## src/rtl/datapath.sv

```systemverilog
// ---------------------------------------------------------------------------
// k_and_s_pkg / datapath
//
// Execution datapath of the K&S 16-bit core. It holds the PC, the IR, a 4x16
// register file, the ALU and the flags register. The control unit drives the
// strobes and selects below and receives the decoded instruction and the
// registered flags in return.
//
// Ports:
//   clk                  rising-edge clock for all state
//   rst_n                synchronous active-low reset, overrides every strobe
//   branch               PC update source: 1 = IR target, 0 = PC+1
//   pc_enable            PC update strobe
//   ir_enable            IR <= data_in
//   write_reg_enable     register-file write strobe
//   addr_sel             ram_addr source: 1 = PC, 0 = IR operand field
//   c_sel                1 = ALU result to R[IR[5:4]], 0 = data_in to R[IR[6:5]]
//   operation            ALU op: 00 OR, 01 ADD, 10 SUB, 11 AND
//   flags_reg_enable     flags register load strobe
//   decoded_instruction  combinational decode of IR[15:8]
//   zero_op, neg_op,
//   unsigned_overflow,
//   signed_overflow      registered ALU flags
//   ram_addr             RAM word address
//   data_out             RAM write data = R[IR[6:5]]
//   data_in              RAM read data
// ---------------------------------------------------------------------------
package k_and_s_pkg;
    typedef enum logic [3:0] {
        I_NOP, I_BRANCH, I_BZERO, I_BNEG, I_BNZERO, I_BNNEG,
        I_LOAD, I_STORE, I_MOVE, I_ADD, I_SUB, I_AND, I_OR, I_HALT
    } decoded_instruction_type;
endpackage

module datapath
    import k_and_s_pkg::*;
#(
    parameter int ADDR_WIDTH = 5,
    parameter int RESET_PC   = 0
) (
    input  logic                    clk,
    input  logic                    rst_n,
    input  logic                    branch,
    input  logic                    pc_enable,
    input  logic                    ir_enable,
    input  logic                    write_reg_enable,
    input  logic                    addr_sel,
    input  logic                    c_sel,
    input  logic [1:0]              operation,
    input  logic                    flags_reg_enable,
    output decoded_instruction_type decoded_instruction,
    output logic                    zero_op,
    output logic                    neg_op,
    output logic                    unsigned_overflow,
    output logic                    signed_overflow,
    output logic [ADDR_WIDTH-1:0]   ram_addr,
    output logic [15:0]             data_out,
    input  logic [15:0]             data_in
);

    logic [ADDR_WIDTH-1:0] pc;
    logic [15:0]           ir;
    logic [15:0]           regs [4];

    logic [1:0]  a_sel, b_sel, c_dest, mem_reg, wr_dest;
    logic [15:0] a_val, b_val, wr_data;
    logic [16:0] alu_res;
    logic        alu_sovf;

    // IR[7] carries no field for any instruction.
    logic unused_ir_bit;
    assign unused_ir_bit = ir[7];

    // ---------------- decode ----------------
    always_comb begin
        // NOTE: a default assignment first keeps every path assigned, so no latch is inferred.
        decoded_instruction = I_NOP;
        unique case (ir[15:8])
            8'h01:   decoded_instruction = I_BRANCH;
            8'h02:   decoded_instruction = I_BZERO;
            8'h03:   decoded_instruction = I_BNEG;
            8'h05:   decoded_instruction = I_BNZERO;
            8'h04:   decoded_instruction = I_BNNEG;
            8'h81:   decoded_instruction = I_LOAD;
            8'h82:   decoded_instruction = I_STORE;
            8'h91:   decoded_instruction = I_MOVE;
            8'hA1:   decoded_instruction = I_ADD;
            8'hA2:   decoded_instruction = I_SUB;
            8'hA3:   decoded_instruction = I_AND;
            8'hA4:   decoded_instruction = I_OR;
            8'hFF:   decoded_instruction = I_HALT;
            default: decoded_instruction = I_NOP;
        endcase
    end

    // ---------------- register file reads ----------------
    assign c_dest  = ir[5:4];
    assign a_sel   = ir[3:2];
    // MOVE is issued as OR with b forced to a, so the result is R[a].
    assign b_sel   = (decoded_instruction == I_MOVE) ? ir[3:2] : ir[1:0];
    assign mem_reg = ir[6:5];

    assign a_val    = regs[a_sel];
    assign b_val    = regs[b_sel];
    assign data_out = regs[mem_reg];

    assign ram_addr = addr_sel ? pc : ir[ADDR_WIDTH-1:0];

    // ---------------- ALU ----------------
    // Operands are zero-extended to 17 bits: bit 16 is the ADD carry-out and,
    // for SUB, the borrow (set exactly when a < b unsigned).
    always_comb begin
        alu_res  = '0;
        alu_sovf = 1'b0;
        unique case (operation)
            2'b00: alu_res = {1'b0, a_val | b_val};
            2'b01: begin
                alu_res  = {1'b0, a_val} + {1'b0, b_val};
                alu_sovf = (a_val[15] == b_val[15]) && (alu_res[15] != a_val[15]);
            end
            2'b10: begin
                alu_res  = {1'b0, a_val} - {1'b0, b_val};
                alu_sovf = (a_val[15] != b_val[15]) && (alu_res[15] != a_val[15]);
            end
            2'b11: alu_res = {1'b0, a_val & b_val};
            default: alu_res = '0;
        endcase
    end

    assign wr_dest = c_sel ? c_dest : mem_reg;
    assign wr_data = c_sel ? alu_res[15:0] : data_in;

    // ---------------- state ----------------
    // NOTE: sequential state uses non-blocking assignments so every register samples pre-edge values.
    always_ff @(posedge clk) begin
        if (!rst_n) begin
            pc                <= ADDR_WIDTH'(RESET_PC);
            ir                <= '0;
            zero_op           <= 1'b0;
            neg_op            <= 1'b0;
            unsigned_overflow <= 1'b0;
            signed_overflow   <= 1'b0;
            // NOTE: the register file is small flops, not a RAM macro, so it is reset to a known zero.
            for (int i = 0; i < 4; i++) regs[i] <= '0;
        end else begin
            if (pc_enable)
                pc <= branch ? ir[ADDR_WIDTH-1:0] : pc + 1'b1;
            if (ir_enable)
                ir <= data_in;
            if (write_reg_enable)
                regs[wr_dest] <= wr_data;
            if (flags_reg_enable) begin
                zero_op           <= (alu_res[15:0] == 16'h0000);
                neg_op            <= alu_res[15];
                unsigned_overflow <= alu_res[16];
                signed_overflow   <= alu_sovf;
            end
        end
    end

endmodule

```

## config.mk

```make
export PLATFORM = ihp-sg13g2
export DESIGN_NAME = datapath
export DESIGN_NICKNAME = d
export VERILOG_FILES = /design/src/rtl/datapath.sv
export SDC_FILE = /design/constraint.sdc
export NUM_CORES = 1
export LEC_CHECK = 0
export BUFFER_PORTS_ARGS = -buffer_cell sg13g2_buf_2
export CAP_MARGIN = 20
export CORE_ASPECT_RATIO = 1.5
export CORE_UTILIZATION = 35
export DETAILED_ROUTE_END_ITERATION = 7
export GPL_TIMING_DRIVEN = 0
export MAX_ROUTING_LAYER = Metal4
export SLEW_MARGIN = 20
export SYNTH_ARGS = -nofsm -noshare
export SYNTH_HDL_FRONTEND = slang
export SYNTH_SLANG_ARGS = --single-unit
export TNS_END_PERCENT = 5
```

## constraint.sdc

```tcl
create_clock -name clk -period 3.4 [get_ports clk]
set_clock_uncertainty 0.1 [all_clocks]
set_input_delay 0.51 -clock clk [delete_from_list [all_inputs] [get_ports clk]]
set_output_delay 0.51 -clock clk [all_outputs]
set_load 0.03 [all_outputs]
```

==> flow_summary_export.csv, run 1 <==
group,metric,value,unit
worst_setup_path,path_buf_inv,8,
sta,finalCritPeriodShare,1.02,
final_layout,nNetsFinal,1434,
routing,drtIter0Drc,998,
floorplan,rows,67,
pwr,leakage,1.62,µW
placement,hpwl,34700,µm
pwr,totalPowerFinal,3170,µW
worst_hold_path,min_path_cells,2,
floorplan,initial_core_util,0.356,
run,max_cap_viol_count,0,
synthesis,ys_types,37,
worst_setup_path,rr_startpoint,"ir[9]",
synthesis,syn_avg_cell_area,13.8,µm²
synthesis,syn_inst,1113,
run_status,status,"finished with violations",
synthesis,syn_area,0.0154,mm²
cts,clk_pin_slew_worst_paths,0.03,ns
run_status,violations,"fanout limit, setup timing",
worst_setup_path,r2r_end,"zero_op",
worst_hold_path,min_to,"regs[1][9]",
worst_setup_path,regToRegSetupSlack,-0.05,ns
cts,clk_path_buf_depth,2,
cts,clk_latency,0.30,ns
sta,drv_slew,0,
worst_setup_path,path_cells,"buf_8, nor2b_2, and4_1, buf_8, mux2_2, buf_8, buf_16, mux4_1, buf_8, nand2_2, a221oi_1, buf_2, buf_1, o21ai_1, a21o_2, a221oi_1, mux2_1, a221oi_1, o21ai_1, buf_1, or4_1, nor4_2, a21o_1",
floorplan,dieWidth,206,µm
final_layout,final_common_cell,"buf_1",
worst_setup_path,start_kind,"flip-flop",
placement,place.gp.congestion,0.615,
synthesis,synth-seq-cells,92,
floorplan,n_tap_cell,0,
global_routing,grt_pass1_vias,8879,
synthesis,yosysWarnings,1,
global_routing,grt_util_all_layers,0.131,
pwr,powerDensity,171,mW/mm²
placement,io_buffers,47,
sta,fmax,290,MHz
sta,worst_pin_slew,0.498,ns
worst_hold_path,hold_class,"reg -> reg",
sta,hold_violations,0,
worst_setup_path,endpoint_kind,"flip-flop",
routing,wirelength,43700,µm
cts,htreeDepth,4,
floorplan,io_pins,56,
worst_setup_path,critPathTopFamily,"compound AO/OA/AOI/OAI gates",
cts,numClockSinks,92,
cts,cts_buffers,17,
final_layout,area_growth,20.8,%
routing,drtPass1Iterations,7,
routing,via_per_inst,6.92,
final_layout,final_cell_mix,"buf_1 (201), nand2_1 (123), o21ai_1 (120), tiehi (92), nor2_1 (89)",
global_routing,grt-ovfl-total,0,
worst_setup_path,crit_top_cell,"buf_8",
synthesis,seq_area_frac_synth,0.293,
floorplan,die_y,292,µm
routing,via_count,9744,
sta,setup_viol,14,
worst_setup_path,arrival,3.54,ns
global_routing,grt_pass1_wl,64600,µm
sta,slew_headroom,0.802,
final_layout,stdcell_area,0.0186,mm²
sta,drv_fanout,1,
worst_setup_path,worst-path-max-fanout,8,
floorplan,core-area,0.0433,mm²
routing,post_drt_wl_per_cell,31.0,µm
worst_setup_path,path_class,"reg -> reg",
worst_setup_path,cp_slowest_cell,"mux4_1",
worst_setup_path,reg2reg_depth,23,
sta,rsz0062_at_grt,"true",
sta,setup_slack,-0.0520,ns
cts,cts_tree,"done",
routing,antenna_left,0,
worst_hold_path,min_from,"regs[1][9]",
routing,drc_errors,0,
global_routing,grt_max_degree,17,
placement,placement.cell_area,0.0170,mm²
floorplan,die_area,0.0602,mm²
final_layout,diodes,0,
cts,cts-root-buf,"buf_8",
final_layout,drive_gt1_frac,0.103,
worst_setup_path,cpPeakStageDelay,0.22,ns
global_routing,antenna_found_initial,0,
pwr,irDropWorstVdd,4.23,mV
worst_setup_path,worstPathRequired,3.48,ns
sta,period_minus_slack,3.45,ns
-- cells by family (layout without fill, tap and decap cells) --
kind of cell | after synthesis | after routing | synth area share
AND/OR/NAND/NOR | 488 | 488 | 0.276
XOR/XNOR | 8 | 8 | 0.00754
AO/OA/AOI/OAI | 281 | 281 | 0.187
buffers and inverters | 164 | 369 | 0.0788
other | 1 | 92 | 0.000471
multiplexers | 79 | 79 | 0.158
flip-flops | 92 | 92 | 0.293
-- worst max path at each step --
stage | startpoint | to | slack [ns] | depth (start not counted)
after floorplan | ir[15] | zero_op | 0.26 | 19
after global placement | ir[15] | regs[2][15] | -0.39 | 21
after detailed placement | ir[9] | regs[0][15] | -1.19 | 23
after CTS | ir[15] | zero_op | -0.11 | 21
after global routing | ir[12] | regs[1][11] | -0.21 | 22
final | ir[9] | zero_op | -0.05 | 23
-- final cells by class --
type	count	area [µm²]
clock inverters	4	21.8
clock buffers	17	749
flip-flops and latches	92	4510
tie cells	92	668
multi-input cells	856	9780
repair buffers	192	1730
plain buffers	100	829
inverters	56	307
fillers	2747	24700
-- registers in the layout, indices dropped and copies added, names as in the netlist, named ones only --
signal             cells
neg_op                 1
zero_op                1
signed_overflow        1
pc                     5
regs                  64
ir                    15
unsigned_overflow      1
-- cells in the mapped netlist, drive strengths merged --
master | n | area [µm²]
nand3 | 55 | 499
nor2 | 94 | 682
mux4 | 50 | 1910
mux2 | 29 | 528
nor3 | 30 | 272
nor4 | 9 | 109
and2 | 41 | 372
o21ai | 120 | 1090
or2 | 9 | 81.6
tiehi | 1 | 7.26
nand2b | 41 | 377
or3 | 2 | 25.4
buf | 108 | 909
or4 | 4 | 58.1
and4 | 5 | 72.6
and3 | 15 | 191
nor2b | 33 | 310
nand4 | 15 | 163
dfrbpq | 92 | 4510
xor2 | 1 | 14.5
a221oi | 30 | 435
a21oi | 70 | 635
nand2 | 126 | 918
a21o | 32 | 408
a22oi | 29 | 315
inv | 56 | 305
xnor2 | 7 | 102
nand3b | 9 | 114
-- per-stage QoR --
step	instances	hold WS (ns)	util	setup TNS [ns]	setup slack, ns
6_report	1409	0.218	0.430	-0.332	-0.0520
5_1_grt	1409	0.233	0.430	-4.46	-0.211
4_1_cts	1378	0.220	0.422	-0.456	-0.110
3_5_place_dp	1321	0.209	0.393	-42.06	-1.19
3_3_place_gp	1251	0.197	0.381	-6.80	-0.385
2_1_floorplan	1204	0.181	-	0	0.257
-- power breakdown --
part	switching, µW	internal, µW
logic	316	253
registers	24.2	1510
clock network	355	708
-- worst min-delay path, delay by kind of cell (launching register included) --
kind | cells | cell delay, ns
flip-flops | 1 | 0.19
AND/OR/NAND/NOR | 2 | 0.09
-- metal layers --
metal	vias up	GRT usage	wire (µm)
Metal5	-	-	0
Metal4	0	0.00596	4510
Metal3	558	0.123	16100
Metal2	4596	0.268	23100
Metal1	4590	-	-
-- what timing repair did --
action,CTS,global route
hold buffers,0,0
gates resized for setup,47,32
setup endpoints to repair,52,48
pin swaps,22,36
setup buffers,42,34
gates cloned,0,0
Note: power is estimated with default switching activity, not from simulation.
==> run 2, diff against run 1 <==
--- a/config.mk
+++ b/config.mk
@@ -10,7 +10,6 @@
 export CORE_ASPECT_RATIO = 1.5
 export CORE_UTILIZATION = 35
 export DETAILED_ROUTE_END_ITERATION = 7
-export GPL_TIMING_DRIVEN = 0
 export MAX_ROUTING_LAYER = Metal4
 export SLEW_MARGIN = 20
 export SYNTH_ARGS = -nofsm -noshare
==> run 2 against run 1 <==
Net effect: core utilization decreased by 2.1 points; combinational power decreased by 11%; non-clock buffer count decreased by 84; routed wire length decreased by 16%; the run ends with fanout limit unresolved.
==> flow_summary_export.csv, run 2 (same netlist as run 1, synthesis figures left out) <==
group,metric,value,unit
worst_setup_path,regToRegSetupSlack,0.07,ns
pwr,p_comb_frac,0.163,
pwr,powerDensity,175,mW/mm²
pwr,clockPowerShare,0.339,
floorplan,dieWidth,206,µm
routing,antenna_left,0,
worst_setup_path,crit_top_cell,"a221oi_1",
worst_setup_path,r2r_end,"zero_op",
worst_setup_path,worst-path-max-fanout,8,
placement,io_buffers,55,
worst_setup_path,path_buf_inv,2,
final_layout,top_register,"regs",
worst_setup_path,path_class,"reg -> reg",
floorplan,n_tap_cell,0,
final_layout,final_util,0.409,
sta,setup_tns,0,ns
cts,ctsHoldBuffers,0,
routing,via_count,8896,
final_layout,ff_latch_area,0.00451,mm²
worst_setup_path,endpoint_kind,"flip-flop",
pwr,p_sw,650,µW
sta,period_minus_slack,3.33,ns
worst_setup_path,worstPathRequired,3.49,ns
pwr,swShare,0.210,
global_routing,grt_pass1_wl,56200,µm
cts,cts_buffers,17,
sta,worst_pin_slew,0.550,ns
sta,slew_headroom,0.781,
routing,post_drt_wl_per_cell,27.7,µm
worst_setup_path,start_kind,"flip-flop",
routing,via_per_inst,6.71,
final_layout,fillers,2788,
sta,setup_viol,0,
worst_setup_path,rr_startpoint,"ir[8]",
worst_setup_path,path_cells,"nor2b_2, and4_2, mux2_1, buf_2, mux4_1, nand2_1, a221oi_1, buf_2, o21ai_1, a21o_2, a221oi_1, mux2_1, a221oi_1, o21ai_1, or4_1, nor4_2, a21o_1",
sta,finalCritPeriodShare,0.978,
sta,fmax,301,MHz
cts,clk_pin_slew_worst_paths,0.03,ns
final_layout,final_cell_mix,"buf_1 (135), nand2_1 (125), o21ai_1 (120), dfrbpq_1 (92), tiehi (92)",
run,max_cap_viol_count,0,
cts,clk_latency,0.30,ns
global_routing,grt-ovfl-total,0,
global_routing,grt_pass1_vias,8281,
worst_setup_path,reg2reg_depth,17,
routing,wirelength,36700,µm
worst_hold_path,min_path_cells,2,
floorplan,rows,67,
worst_hold_path,hold_class,"reg -> reg",
final_layout,diodes,0,
final_layout,drive_gt1_frac,0.0883,
cts,cts-root-buf,"buf_8",
floorplan,initial_core_util,0.356,
floorplan,io_pins,56,
final_layout,nNetsFinal,1350,
pwr,leakage,1.66,µW
sta,drv_fanout,1,
run_status,violations,"fanout limit",
global_routing,antenna_found_initial,0,
worst_setup_path,cp_slowest_cell,"and4_2",
worst_setup_path,arrival,3.41,ns
sta,hold_violations,0,
cts,numClockSinks,92,
final_layout,final_common_cell,"buf_1",
worst_hold_path,min_from,"regs[3][13]",
worst_setup_path,critPathTopFamily,"compound AO/OA/AOI/OAI gates",
final_layout,area_growth,14.9,%
floorplan,die_area,0.0602,mm²
pwr,totalPowerFinal,3100,µW
pwr,irDropWorstVdd,2.92,mV
global_routing,grt_util_all_layers,0.111,
routing,drtIter0Drc,747,
placement,place.gp.congestion,0.616,
sta,drv_slew,0,
cts,clk_path_buf_depth,2,
pwr,power.internal,2450,µW
routing,drtPass1Iterations,5,
worst_setup_path,cpPeakStageDelay,0.26,ns
cts,htreeDepth,4,
final_layout,multi_input_area,0.00977,mm²
floorplan,die_y,292,µm
cts,cts_tree,"done",
global_routing,grt_max_degree,17,
pwr,seqPwrFrac,0.497,
floorplan,core-area,0.0433,mm²
run_status,status,"finished with violations",
final_layout,reg_top3,"regs (64), ir (15), pc (5)",
placement,hpwl,29500,µm
routing,drc_errors,0,
worst_hold_path,min_to,"regs[3][13]",
final_layout,largest_register_ffs,64,
## run 2: power by group through the flow
| stage | clock network (µW) | registers, µW | logic, µW |
|---|---|---|---|
| finish | 1050 | 1540 | 507 |
| global route | 1100 | 1550 | 552 |
| CTS | 1060 | 1540 | 484 |
| detailed placement | 0 | 1560 | 479 |
| global placement | 0 | 1550 | 475 |
| floorplan | 0 | 1540 | 367 |
## run 2: how the worst max path moves through the flow
stage	startpoint	end	slack, ns	cells past startpoint
2_1_floorplan	ir[15]	zero_op	0.26	19
3_3_place_gp	ir[14]	zero_op	-0.15	16
3_5_place_dp	ir[8]	zero_op	-0.19	16
4_1_cts	ir[8]	zero_op	-0.02	17
5_1_grt	ir[8]	zero_op	-0.08	17
6_report	ir[8]	zero_op	0.07	17
## run 2: repair_timing
item                       CTS  global route
pin swaps                    4            23
setup buffers                4            28
resized for setup            1            25
setup endpoints to repair   33            44
## run 2: layer usage
layer   wire length (µm)  track usage
Metal2             20300        0.224
Metal3             14100        0.108
Metal4              2340     0.000944
Metal5                 0            -
## run 2: worst min-delay path, cell delays in order, from the launching register on
cell	delay, ns
dfrbpq_1	0.20
nand2_1	0.04
o21ai_1	0.04
## run 2: through the flow
stage	hold slack (ns)	setup slack, ns	area (µm²)	instances
3_5_place_dp	0.204	-0.190	16600	1272
2_1_floorplan	0.181	0.257	16100	1204
6_report	0.213	0.0734	17700	1325
3_3_place_gp	0.204	-0.150	16600	1272
4_1_cts	0.212	-0.0158	17400	1297
5_1_grt	0.233	-0.0803	17700	1325
## run 2: area by class of cell
| type | count | share of cell area |
|---|---|---|
| multi-input cells | 856 | 0.552 |
| flip-flops and latches | 92 | 0.255 |
| inverters | 56 | 0.0172 |
| clock buffers | 17 | 0.0423 |
| clock inverters | 4 | 0.00123 |
| repair buffers | 208 | 0.0950 |
| tie cells | 92 | 0.0377 |
==> run 3, diff against run 2 <==
--- a/config.mk
+++ b/config.mk
@@ -7,10 +7,14 @@
 export LEC_CHECK = 0
 export BUFFER_PORTS_ARGS = -buffer_cell sg13g2_buf_2
 export CAP_MARGIN = 20
+export CELL_PAD_IN_SITES_DETAIL_PLACEMENT = 1
+export CELL_PAD_IN_SITES_GLOBAL_PLACEMENT = 1
 export CORE_ASPECT_RATIO = 1.5
+export CORE_MARGIN = 22
 export CORE_UTILIZATION = 35
 export DETAILED_ROUTE_END_ITERATION = 7
 export MAX_ROUTING_LAYER = Metal4
+export PLACE_DENSITY_LB_ADDON = 0.1
 export SLEW_MARGIN = 20
 export SYNTH_ARGS = -nofsm -noshare
 export SYNTH_HDL_FRONTEND = slang
==> run 3 against run 2 <==
Net effect: the run still ends with fanout limit unresolved; total power increased by 1.1%; cell area rose by 1.2%; global-route usage increased by 0.72 points; fmax up 1.6%; count of clock-buffer cells in the layout unchanged; worst hold slack improved by 0.0089 ns; sequential power is essentially flat; critical path depth up 3.
==> flow_summary_export.csv, run 3 (same netlist as run 1, synthesis figures left out) <==
group,metric,value,unit
pwr,powerDensity,175,mW/mm²
sta,setup_viol,0,
worst_setup_path,r2r_end,"regs[3][14]",
cts,clk_path_buf_depth,2,
final_layout,area_growth,16.3,%
worst_setup_path,cp_slowest_cell,"and4_2",
worst_hold_path,min_to,"regs[2][13]",
worst_setup_path,path_class,"reg -> reg",
placement,io_buffers,55,
final_layout,nNetsFinal,1373,
cts,ctsHoldBuffers,0,
sta,drv_fanout,1,
cts,clk_latency,0.30,ns
pwr,leakage,1.53,µW
run_status,status,"finished with violations",
final_layout,largest_register_ffs,64,
global_routing,antenna_found_initial,0,
worst_setup_path,critPathLaunch,"ir[12]",
run_status,violations,"fanout limit",
final_layout,top_register,"regs",
routing,wirelength,41200,µm
global_routing,grt_pass1_wl,62800,µm
worst_setup_path,rr_startpoint,"ir[12]",
final_layout,stdcell_area,0.0179,mm²
global_routing,grt_max_degree,17,
routing,routedLengthmetal2,23700,µm
routing,post_drt_wl_per_cell,30.5,µm
sta,rsz0062_at_grt,"true",
routing,drc_errors,0,
worst_setup_path,path_cells,"nor2b_2, and4_2, buf_1, mux2_2, buf_4, mux4_1, nand3_1, a221oi_1, buf_2, nand2b_1, a21o_1, a221oi_1, o21ai_1, buf_1, a21o_1, a221oi_1, o21ai_1, buf_2, mux2_2, a21o_1",
worst_setup_path,start_kind,"flip-flop",
final_layout,final_common_cell,"buf_1",
routing,via_count,8640,
routing,drtPass1Iterations,4,
final_layout,reg_top3,"regs (64), ir (15), pc (5)",
worst_hold_path,hold_class,"reg -> reg",
global_routing,grt_pass1_vias,8957,
cts,cts_tree,"done",
routing,wl_metal4,656,µm
floorplan,initial_core_util,0.356,
worst_setup_path,reg2reg_depth,20,
placement,place.gp.congestion,0.624,
worst_setup_path,arrival,3.36,ns
cts,htreeDepth,4,
run,max_cap_viol_count,0,
final_layout,drive_gt1_frac,0.0927,
floorplan,core-area,0.0433,mm²
pwr,irDropWorstVdd,2.46,mV
sta,period_minus_slack,3.28,ns
floorplan,die_y,301,µm
sta,finalCritPeriodShare,0.963,
final_layout,diodes,0,
worst_setup_path,worstPathRequired,3.49,ns
sta,setup_tns,0,ns
final_layout,final_cell_mix,"buf_1 (150), nand2_1 (125), o21ai_1 (120), dfrbpq_1 (92), tiehi (92)",
floorplan,io_pins,56,
cts,numClockSinks,92,
sta,slew_headroom,0.790,
floorplan,rows,67,
floorplan,n_tap_cell,0,
floorplan,die_area,0.0648,mm²
sta,drv_slew,0,
sta,fmax,305,MHz
worst_hold_path,min_from,"regs[2][13]",
sta,finalHoldWorstSlack,0.222,ns
sta,worst_pin_slew,0.525,ns
cts,cts_buffers,17,
routing,antenna_left,0,
cts,clk_pin_slew_worst_paths,0.03,ns
worst_hold_path,min_path_cells,2,
worst_setup_path,cpPeakStageDelay,0.24,ns
sta,hold_violations,0,
routing,drtIter0Drc,457,
routing,metal3_length,16800,µm
worst_setup_path,regToRegSetupSlack,0.12,ns
worst_setup_path,endpoint_kind,"flip-flop",
placement,placement.cell_area,0.0169,mm²
global_routing,grt-ovfl-total,0,
worst_setup_path,worst-path-max-fanout,5,
global_routing,grt_util_all_layers,0.118,
floorplan,dieWidth,215,µm
cts,cts-root-buf,"buf_8",
routing,via_per_inst,6.41,
placement,hpwl,33800,µm
[run 3: worst max path at each step]
stage | cells past startpoint | slack, ns | endpoint
2_1_floorplan | 19 | 0.26 | zero_op
3_3_place_gp | 16 | -0.08 | regs[0][11]
3_5_place_dp | 16 | -0.11 | regs[0][11]
4_1_cts | 17 | -0.02 | zero_op
5_1_grt | 17 | -0.08 | zero_op
6_report | 20 | 0.12 | regs[3][14]
[run 3: per-layer routing]
layer	track usage	up-vias	share of wire
Metal3	0.125	122	0.41
Metal1	-	4455	-
Metal2	0.227	4063	0.58
Metal5	-	-	0
Metal4	0	0	0.016
[run 3: what timing repair did]
item                       in CTS  in global routing
resized for setup               2                 26
gates cloned                    0                  0
setup endpoints to repair      17                 44
setup buffers                   2                 18
pin swaps                       3                 19
[run 3: stage by stage]
| stage | cells | power, µW | utilization | worst slack [ns] |
|---|---|---|---|---|
| finish | 1348 | 3130 | 0.414 | 0.125 |
| global placement | 1307 | 2070 | 0.390 | -0.0753 |
| global route | 1348 | 3250 | 0.414 | -0.0808 |
| CTS | 1330 | 3140 | 0.408 | -0.0165 |
| detailed placement | 1307 | 2070 | 0.390 | -0.107 |
| floorplan | 1204 | 1910 | - | 0.257 |
[run 3: area by class of cell]
class | instances | area, µm²
clock buffers | 17 | 749
fillers | 3212 | 25400
multi-input cells | 856 | 9760
clock inverters | 4 | 21.8
inverters | 56 | 305
repair buffers | 231 | 1900
tie cells | 92 | 668
flip-flops and latches | 92 | 4510
[run 3: where the power goes]
group | internal, µW | switching (µW) | total (µW)
combinational | 241 | 292 | 533
sequential | 1510 | 29.0 | 1540
clock | 708 | 349 | 1060
total | 2460 | 670 | 3130
[run 3: critical path: cells and delay by family, from the launching register on]
kind,cells,cell delay (ns)
AND/OR/NAND/NOR,4,0.62
flip-flops,1,0.18
multiplexers,3,0.55
AO/OA/AOI/OAI,8,1.12
buffers and inverters,5,0.56
